$ cat src/rtl/decoder_pkg.sv
// Shared types and helpers for the scan decoder: FSM states, mode encodings
// and the polarity-aware one-hot pattern generator.
package decoder_pkg;

    typedef enum logic [1:0] {
        IDLE,
        DIRECT,
        SCAN
    } state_t;

    localparam logic MODE_DIRECT = 1'b0;
    localparam logic MODE_SCAN   = 1'b1;

    localparam int MAX_SEL_W = 8;
    localparam int MAX_N     = 1 << MAX_SEL_W;

    // Result is MAX_N wide; callers size-cast it down to their own line count.
    function automatic logic [MAX_N-1:0] onehot(input int unsigned idx,
                                                 input int unsigned n,
                                                 input logic        active_low);
        logic [MAX_N-1:0] p;
        logic [MAX_N-1:0] mask;
        p = '0;
        p[idx[MAX_SEL_W-1:0]] = 1'b1;
        mask = (MAX_N'(1) << n) - MAX_N'(1);
        return active_low ? (~p & mask) : p;
    endfunction

endpackage

$ cat src/rtl/scan_prescaler.sv
// Dwell prescaler for scan mode: counts 0..div_load while running, holds
// its value while frozen, and pulses tick on the terminal count.
module scan_prescaler #(
    parameter int DIV_W = 16
) (
    input  logic             clk,
    input  logic             rst_n,
    input  logic             run,
    input  logic             clear,
    input  logic [DIV_W-1:0] div_load,
    output logic             tick
);

    logic [DIV_W-1:0] cnt;

    // >= rather than == so a lowered div_load terminates the dwell at once.
    assign tick = run && (cnt >= div_load);

    always_ff @(posedge clk or negedge rst_n) begin
        if (!rst_n) begin
            cnt <= '0;
        end else if (clear) begin
            cnt <= '0;
        end else if (run) begin
            cnt <= tick ? '0 : cnt + DIV_W'(1);
        end
    end

endmodule

$ cat src/rtl/scan_decoder.sv
// Registered 2^SEL_W-line decoder with 74x138-style enables and an
// auto-scan mode that walks the outputs with a programmable dwell.
module scan_decoder
    import decoder_pkg::*;
#(
    parameter int SEL_W      = 3,
    parameter int DIV_W      = 16,
    parameter int ACTIVE_LOW = 1
) (
    input  logic                    clk,
    input  logic                    rst_n,
    input  logic                    g1,
    input  logic                    g2an,
    input  logic                    g2bn,
    input  logic                    mode,
    input  logic [SEL_W-1:0]        sel,
    input  logic [DIV_W-1:0]        div_load,
    output logic [(1<<SEL_W)-1:0]   y_n,
    output logic [SEL_W-1:0]        cur_sel,
    output logic                    wrap
);

    localparam int unsigned N        = 1 << SEL_W;
    localparam logic [N-1:0] INACTIVE = (ACTIVE_LOW != 0) ? '1 : '0;

    state_t           state;
    state_t           nxt;
    logic             en;
    logic             last_direct;
    logic             restart;
    logic             run;
    logic             clear;
    logic             tick;
    logic             wrap_nxt;
    logic [SEL_W-1:0] idx;
    logic [SEL_W-1:0] idx_nxt;
    logic [N-1:0]     y_nxt;

    // Counting happens only on SCAN->SCAN edges; the entry edge loads or resumes.
    always_comb begin
        en      = g1 & ~g2an & ~g2bn;
        nxt     = IDLE;
        if (en) begin
            nxt = (mode == MODE_SCAN) ? SCAN : DIRECT;
        end
        restart = (nxt == SCAN) &&
                  ((state == DIRECT) || ((state == IDLE) && last_direct));
        run     = (state == SCAN) && (nxt == SCAN);
        clear   = (nxt == DIRECT) || restart;
    end

    scan_prescaler #(
        .DIV_W (DIV_W)
    ) u_prescaler (
        .clk      (clk),
        .rst_n    (rst_n),
        .run      (run),
        .clear    (clear),
        .div_load (div_load),
        .tick     (tick)
    );

    always_comb begin
        idx_nxt  = idx;
        wrap_nxt = 1'b0;
        case (nxt)
            DIRECT: idx_nxt = sel;
            SCAN: begin
                if (restart) begin
                    idx_nxt = '0;
                end else if (tick) begin
                    idx_nxt  = idx + SEL_W'(1);
                    wrap_nxt = (idx == '1);
                end
            end
            default: ;
        endcase
        y_nxt = (nxt == IDLE) ? INACTIVE
                              : N'(onehot(32'(idx_nxt), N, ACTIVE_LOW != 0));
    end

    always_ff @(posedge clk or negedge rst_n) begin
        if (!rst_n) begin
            state       <= IDLE;
            last_direct <= 1'b0;
            idx         <= '0;
            y_n         <= INACTIVE;
            wrap        <= 1'b0;
        end else begin
            state <= nxt;
            if (nxt != IDLE) begin
                last_direct <= (nxt == DIRECT);
            end
            idx  <= idx_nxt;
            y_n  <= y_nxt;
            wrap <= wrap_nxt;
        end
    end

    assign cur_sel = idx;

endmodule

$ cat config.mk
export PLATFORM = asap7
export DESIGN_NAME = scan_decoder
export DESIGN_NICKNAME = d
export VERILOG_FILES = /design/src/rtl/decoder_pkg.sv /design/src/rtl/scan_prescaler.sv /design/src/rtl/scan_decoder.sv
export SDC_FILE = /design/constraint.sdc
export NUM_CORES = 1
export LEC_CHECK = 0
export ABC_CLOCK_PERIOD_IN_PS = 678
export BUFFER_PORTS_ARGS = -buffer_cell BUFx2_ASAP7_75t_R
export CAP_MARGIN = 20
export CORE_MARGIN = 2.5
export CORE_UTILIZATION = 52
export CORNER = WC
export CTS_BUF_LIST = BUFx16f_ASAP7_75t_R
export DETAILED_ROUTE_END_ITERATION = 8
export HOLD_SLACK_MARGIN = 3.0
export PLACE_DENSITY = 0.78
export RECOVER_POWER = 25
export SETUP_SLACK_MARGIN = 2.0
export SLEW_MARGIN = 20
export SYNTH_ARGS = -nofsm -noshare
export SYNTH_HDL_FRONTEND = slang
export SYNTH_HIERARCHICAL = 1
export SYNTH_MINIMUM_KEEP_SIZE = 0
export SYNTH_SLANG_ARGS = --single-unit
$ cat constraint.sdc
# times in ps, capacitances in fF
create_clock -name clk -period 678 [get_ports clk]
set_clock_uncertainty 15 [all_clocks]
set_input_delay 135.6 -clock clk [delete_from_list [all_inputs] [get_ports clk]]
set_output_delay 135.6 -clock clk [all_outputs]
set_load 1 [all_outputs]
# == Word level (Yosys, flattened, before mapping) ==
# Cells that the tools add are included.
# Widths: inputs -> output; s select.
# totals
regBits,31
output_inout_bits,12
wordCells,46
# op_classes
eq_ne,5
bitwise,5
n_lt_le_gt_ge,3
n_reduce_logical,11
add_sub_neg,2
n_mux,14
# op_table
cell,n
$mux 16,3
$add 16x1->16 const B,1
$ge 16x16->1,1
$lt 3x9->1 const B,1
$mux 8,1
$not 8->8,1
$mux 3,2
$pmux 3 s2,1
$logic_and 1x1->1,5
$eq 2x1->1 const B,2
$eq 2x2->1 const B,2
$logic_not 2->1,2
$mux 1,4
$mux 2,2
$reduce_bool 2->1,2
$add 3x1->3 const B,1
$demux 1 s3,1
$eq 3x3->1 const B,1
$ge 3x1->1 const B,1
$and 1x1->1,2
$logic_or 1x1->1,2
$not 1->1,2

# == Depth between registers and ports, before layout ==
# logic_depth
depth_word,16
depth_mapped,12

# == By module ==
# Netlist, hierarchy kept.
# by_module_without_submodules
module,area_per_inst_um2,instances,cells_each,seq_area_each_um2
scan_prescaler,19.187,1,144,6.065
scan_decoder,10.235,1,71,5.686

# == Worst setup path before layout ==
# No wires, ideal clock.
# synth_timing
path_type,input-to-reg
startpoint,input port div_load[4]
endpoint,register y_n[4]
setup_ps,13.0
path_buffers,1
arrival_time_ps,635.5
path_stages,11
required_ps,650.0
path_slack_ps,14.5
cell_sequence,XNOR2x2 OR5x1 AO221x2 AO21x2 BUFx6f AOI21x1 INVx1 OR3x1 AND4x1 OR3x1 OR3x1
# synth_via
elab_chain_cells,11
# synth_rtl
element,line_no,text
from (decl),scan_decoder.sv:17,"input logic [DIV_W-1:0] div_load,"
$ge 16x16->1 *,scan_prescaler.sv:17,assign tick = run && (cnt >= div_load);
$logic_and 1x1->1 *,scan_prescaler.sv:17,
net tick,scan_decoder.sv:33,logic tick;
$mux 3 *,scan_decoder.sv:71,end else if (tick) begin
$mux 3 *,scan_decoder.sv:69,if (restart) begin
$pmux 3 s2 *,scan_decoder.sv:66,case (nxt)
$lt 3x9->1 (implied by the code) or $ge 3x1->1 (tied branches),decoder_pkg.sv:24,p[idx[MAX_SEL_W-1:0]] = 1'b1;
$logic_and 1x1->1 (implied by the code),decoder_pkg.sv:24,
$mux 1 (implied by the code),decoder_pkg.sv:24,
$demux 1 s3 *,decoder_pkg.sv:24,
$not 8->8 *,decoder_pkg.sv:26,return active_low ? (~p & mask) : p;
$mux 8 *,scan_decoder.sv:78,y_nxt = (nxt == IDLE) ? INACTIVE
net y_nxt[4],scan_decoder.sv:37,logic [N-1:0] y_nxt;
to (signal assigned),scan_decoder.sv:95,y_n <= y_nxt;
to (decl),scan_decoder.sv:18,"output logic [(1<<SEL_W)-1:0] y_n,"
# The timed path passes the listed nets; every way through them passes the cells marked *.
# A chain may end at the register's enable or synchronous reset.

# == Final worst setup path ==
# layout_timing
startpoint,register u_prescaler.cnt[13]
endpoint,register y_n[0]
# layout_via
elab_chain_cells,11
# layout_rtl
element,line_no,text
from (decl),scan_prescaler.sv:14,logic [DIV_W-1:0] cnt;
from (signal assigned),scan_prescaler.sv:25,cnt <= tick ? '0 : cnt + DIV_W'(1);
$ge 16x16->1 *,scan_prescaler.sv:17,
$logic_and 1x1->1 *,scan_prescaler.sv:17,
net tick,scan_decoder.sv:33,
$mux 3 *,scan_decoder.sv:71,
$mux 3 *,scan_decoder.sv:69,
$pmux 3 s2 *,scan_decoder.sv:66,
net idx_nxt[2],scan_decoder.sv:36,logic [SEL_W-1:0] idx_nxt;
$lt 3x9->1 (implied by the code) or $ge 3x1->1 (tied branches),decoder_pkg.sv:24,
$logic_and 1x1->1 (implied by the code),decoder_pkg.sv:24,
$mux 1 (implied by the code),decoder_pkg.sv:24,
$demux 1 s3 *,decoder_pkg.sv:24,
$not 8->8 *,decoder_pkg.sv:26,
$mux 8 *,scan_decoder.sv:78,
net y_nxt[0],scan_decoder.sv:37,
# Marks and branches as above.

==> impl_metrics.sql <==
INSERT INTO impl_metrics (metric_group, metric, value, unit) VALUES
('power_and_ir_drop', 'power_dens_cells', '2910', 'nW/um^2'),
('cts', 'cts.repair_timing.setup_buffer_count', '0', ''),
('cells_and_area', 'layout-drive-gt1-share', '33.9', '%'),
('yosys', 'synth_area_leaders', 'DFFASRHQNx1_ASAP7_75t_R, AO221x1_ASAP7_75t_R, INVx1_ASAP7_75t_R, NOR2x1_ASAP7_75t_R, OR3x1_ASAP7_75t_R', ''),
('drt', 'route.detailed.vias_per_inst', '6.34', ''),
('sta', 'finalSetupViolCount', '0', ''),
('drt', 'wl_per_cell', '1.69', 'microns'),
('cts', 'clockRootBuffer', 'BUFx16f_ASAP7_75t_R', ''),
('yosys', 'synth.yosys.seq_area_share', '39.9', '%'),
('drt', 'drt-initial-drc-count', '139', ''),
('cts', 'clk_pin_slew', '14', 'ps'),
('cts', 'numCtsBuffers', '5', ''),
('power_and_ir_drop', 'total_leakage_power', '0.381', 'uW'),
('floorplan', 'initial_utilization', '54.2', '%'),
('power_and_ir_drop', 'vdd.ir_drop.worst', '1.69', 'mV'),
('placement', 'port_buffers', '36', ''),
('cells_and_area', 'finish.net_count', '310', ''),
('cells_and_area', 'layout_commonest_cell', 'BUFx2_ASAP7_75t_R', ''),
('cts', 'clock_tree_from_tritoncts', 'built', ''),
('floorplan', 'top_level_ports', '37', ''),
('cells_and_area', 'layout_common_cells', 'BUFx2_ASAP7_75t_R, INVx1_ASAP7_75t_R, DFFASRHQNx1_ASAP7_75t_R, TIEHIx1_ASAP7_75t_R, NOR2x1_ASAP7_75t_R', ''),
('floorplan', 'die_h', '12.5', 'microns'),
('cells_and_area', 'area_growth_syn_to_layout', '23.4', '%'),
('cts', 'number_of_h_tree_branching_levels', '2', ''),
('drt', 'route.vias.total', '2154', ''),
('worst_setup_path', 'critical_path_arrival', '674', 'ps'),
('drt', 'dr_wl_m4', '56', 'microns'),
('yosys', 'post-synth-top-area-fraction', '39.9', '%'),
('yosys', 'ys_types', '40', ''),
('sta', 'rsz_0062_raised_after_global_routing', 'false', ''),
('sta', 'worst_slew_pin_slew', '220', 'ps'),
('sta', 'finalHoldViolations', '0', ''),
('sta', 'max_freq', '1.55', 'GHz'),
('sta', 'timing.max_slew.rel_slack', '31.4', '%'),
('yosys', 'post_synthesis_cell_count', '215', ''),
('grt', 'grt_max_degree', '32', ''),
('worst_setup_path', 'critPathLaunchType', 'register', ''),
('worst_setup_path', 'critical_path.endpoint_type', 'register', ''),
('sta', 'timing.setup.tns', '0', 'ps'),
('yosys', 'netlist.top_cell.by_area', 'DFFASRHQNx1_ASAP7_75t_R', ''),
('grt', 'global_route.usage.total', '4.56', '%'),
('worst_setup_path', 'critical_path.max_fanout', '5', ''),
('placement', 'globalplace.congestion', '0.547', ''),
('drt', 'drcViolationCount', '0', ''),
('worst_setup_path', 'critPathKind', 'reg2reg', ''),
('cts', 'cts_buffer_depth', '2', ''),
('grt', 'via_count_of_the_first_global_routing_pass', '2030', ''),
('cts', 'post_cts_hold_buffer_count', '0', ''),
('grt', 'gr-total-overflow', '0', ''),
('cells_and_area', 'fin_area', '36.3', 'sq um'),
('placement', 'detailed_place_hpwl', '464', 'microns'),
('min_path', 'hp-class', 'reg2reg', ''),
('cts', 'worst_skew_pair.late_latency', '55', 'ps'),
('worst_setup_path', 'rr_worst_depth', '11', ''),
('drt', 'final_antenna_net_count', '0', ''),
('job', 'max_cap_violations', '0', ''),
('cells_and_area', 'num_antenna_cells', '0', ''),
('yosys', 'synth-async-reset-ratio', '100', '%'),
('yosys', 'synth_warnings', '33', ''),
('sta', 'timing.final.crit_share', '95.2', '%'),
('yosys', 'synth_area_per_cell', '0.137', 'sq um'),
('worst_setup_path', 'rrSetupSlack', '32', 'ps'),
('yosys', 'synth_register_bits', '31', ''),
('floorplan', 'die_area', '157', 'sq um'),
('status', 'status', 'complete, no violations', ''),
('drt', 'routed-wl-m3', '277', 'microns'),
('cells_and_area', 'layout.cells.non_filler', '340', ''),
('drt', 'drt_first_pass_iters', '4', ''),
('floorplan', 'core_area', '54.3', 'sq um'),
('power_and_ir_drop', 'p_total', '106', 'uW'),
('drt', 'route.final.wire_length', '573', 'microns');
-- routing by layer --
metal / track usage [%] / share of wire [%] / vias up
M7: 0 / 0 / -
M1: - / - / 858
M4: 1.22 / 9.8 / 29
M5: 2.54 / 7.7 / 0
M6: 0 / 0 / 0
M2: 9.39 / 34 / 1117
M3: 9.08 / 48 / 150
-- metrics by stage --
stage | hold slack (ps) | util (%) | worst slack, ps
after floorplan | 64.5 | - | 14.5
after global placement | 67.1 | 63.4 | 10.6
after detailed placement | 68.0 | 63.4 | 3.65
after CTS | 68.6 | 66.8 | 32.5
after global routing | 74.3 | 66.8 | 9.55
final | 67.6 | 66.8 | 32.4
-- synth_stat cells, types with 2 or more instances --
library cell / number
INVx1_ASAP7_75t_R: 38
DFFASRHQNx1_ASAP7_75t_R: 31
NOR2x1_ASAP7_75t_R: 14
OR3x1_ASAP7_75t_R: 13
AO221x1_ASAP7_75t_R: 12
AND4x1_ASAP7_75t_R: 11
AND2x2_ASAP7_75t_R: 10
AO21x1_ASAP7_75t_R: 8
XNOR2x2_ASAP7_75t_R: 6
AND3x1_ASAP7_75t_R: 5
OA22x2_ASAP7_75t_R: 5
OR2x2_ASAP7_75t_R: 5
OR4x1_ASAP7_75t_R: 5
AOI21x1_ASAP7_75t_R: 4
OA21x2_ASAP7_75t_R: 4
XNOR2x1_ASAP7_75t_R: 4
AND4x2_ASAP7_75t_R: 3
BUFx2_ASAP7_75t_R: 3
BUFx6f_ASAP7_75t_R: 3
OA211x2_ASAP7_75t_R: 3
OR5x1_ASAP7_75t_R: 3
AND5x1_ASAP7_75t_R: 2
AO221x2_ASAP7_75t_R: 2
AO32x1_ASAP7_75t_R: 2
NAND2x1_ASAP7_75t_R: 2
NOR3x1_ASAP7_75t_R: 2
TIEHIx1_ASAP7_75t_R: 2
-- logic make-up after synthesis --
logic type	after synthesis	share of synthesized area (%)
and+or+nand+nor	80	26.5
buffers and inverters	48	9.07
AOI/OAI and AO/OA	43	18.1
DFF	31	39.9
xor gates and xnor gates	10	5.65
other	2	0.297
adders and majority gates	1	0.446
-- worst paths after layout --
kind	start	end
setup / recovery	u_prescaler/cnt[13]$_DFFE_PN0P_	y_n[0]$_DFF_PN1_
hold / removal	last_direct$_DFFE_PN0P_	last_direct$_DFFE_PN0P_
setup reg to reg	u_prescaler/cnt[13]$_DFFE_PN0P_	y_n[0]$_DFF_PN1_
hold reg to reg	last_direct$_DFFE_PN0P_	last_direct$_DFFE_PN0P_
max in group asynchronous	rst_n	y_n[3]$_DFF_PN1_
min in group asynchronous	rst_n	u_prescaler/cnt[10]$_DFFE_PN0P_
-- registers in the layout, summed over array words and instances, names as in the netlist --
register	flops
cur_sel	3
last_direct	1
u_prescaler/cnt	16
state	2
y_n	8
wrap	1
-- where the power goes --
group,switching [uW],internal [uW]
clock,19.2,41.2
combinational,7.87,6.07
sequential,0.771,30.2
-- layout make-up --
type / instances / area (sq um)
flip-flops and latches: 31 / 11.8
inverters: 40 / 1.81
fillers: 313 / 18.0
repair buffers: 42 / 3.06
clock buffers: 5 / 1.60
tie cells: 31 / 1.36
clock inverters: 3 / 0.233
well taps: 54 / 1.57
multi-input cells: 134 / 14.9
-- critical path, cell delays in order, from the launching register on --
cell	delay, ps
DFFASRHQNx1_ASAP7_75t_R	122
AND2x2_ASAP7_75t_R	54
OR5x1_ASAP7_75t_R	73
OR5x1_ASAP7_75t_R	67
AO21x2_ASAP7_75t_R	45
AOI21x1_ASAP7_75t_R	28
INVx1_ASAP7_75t_R	17
OR3x1_ASAP7_75t_R	58
XNOR2x1_ASAP7_75t_R	39
AOI21x1_ASAP7_75t_R	46
INVx4_ASAP7_75t_R	24
OR3x1_ASAP7_75t_R	46
(Power assumes the default switching activity.)
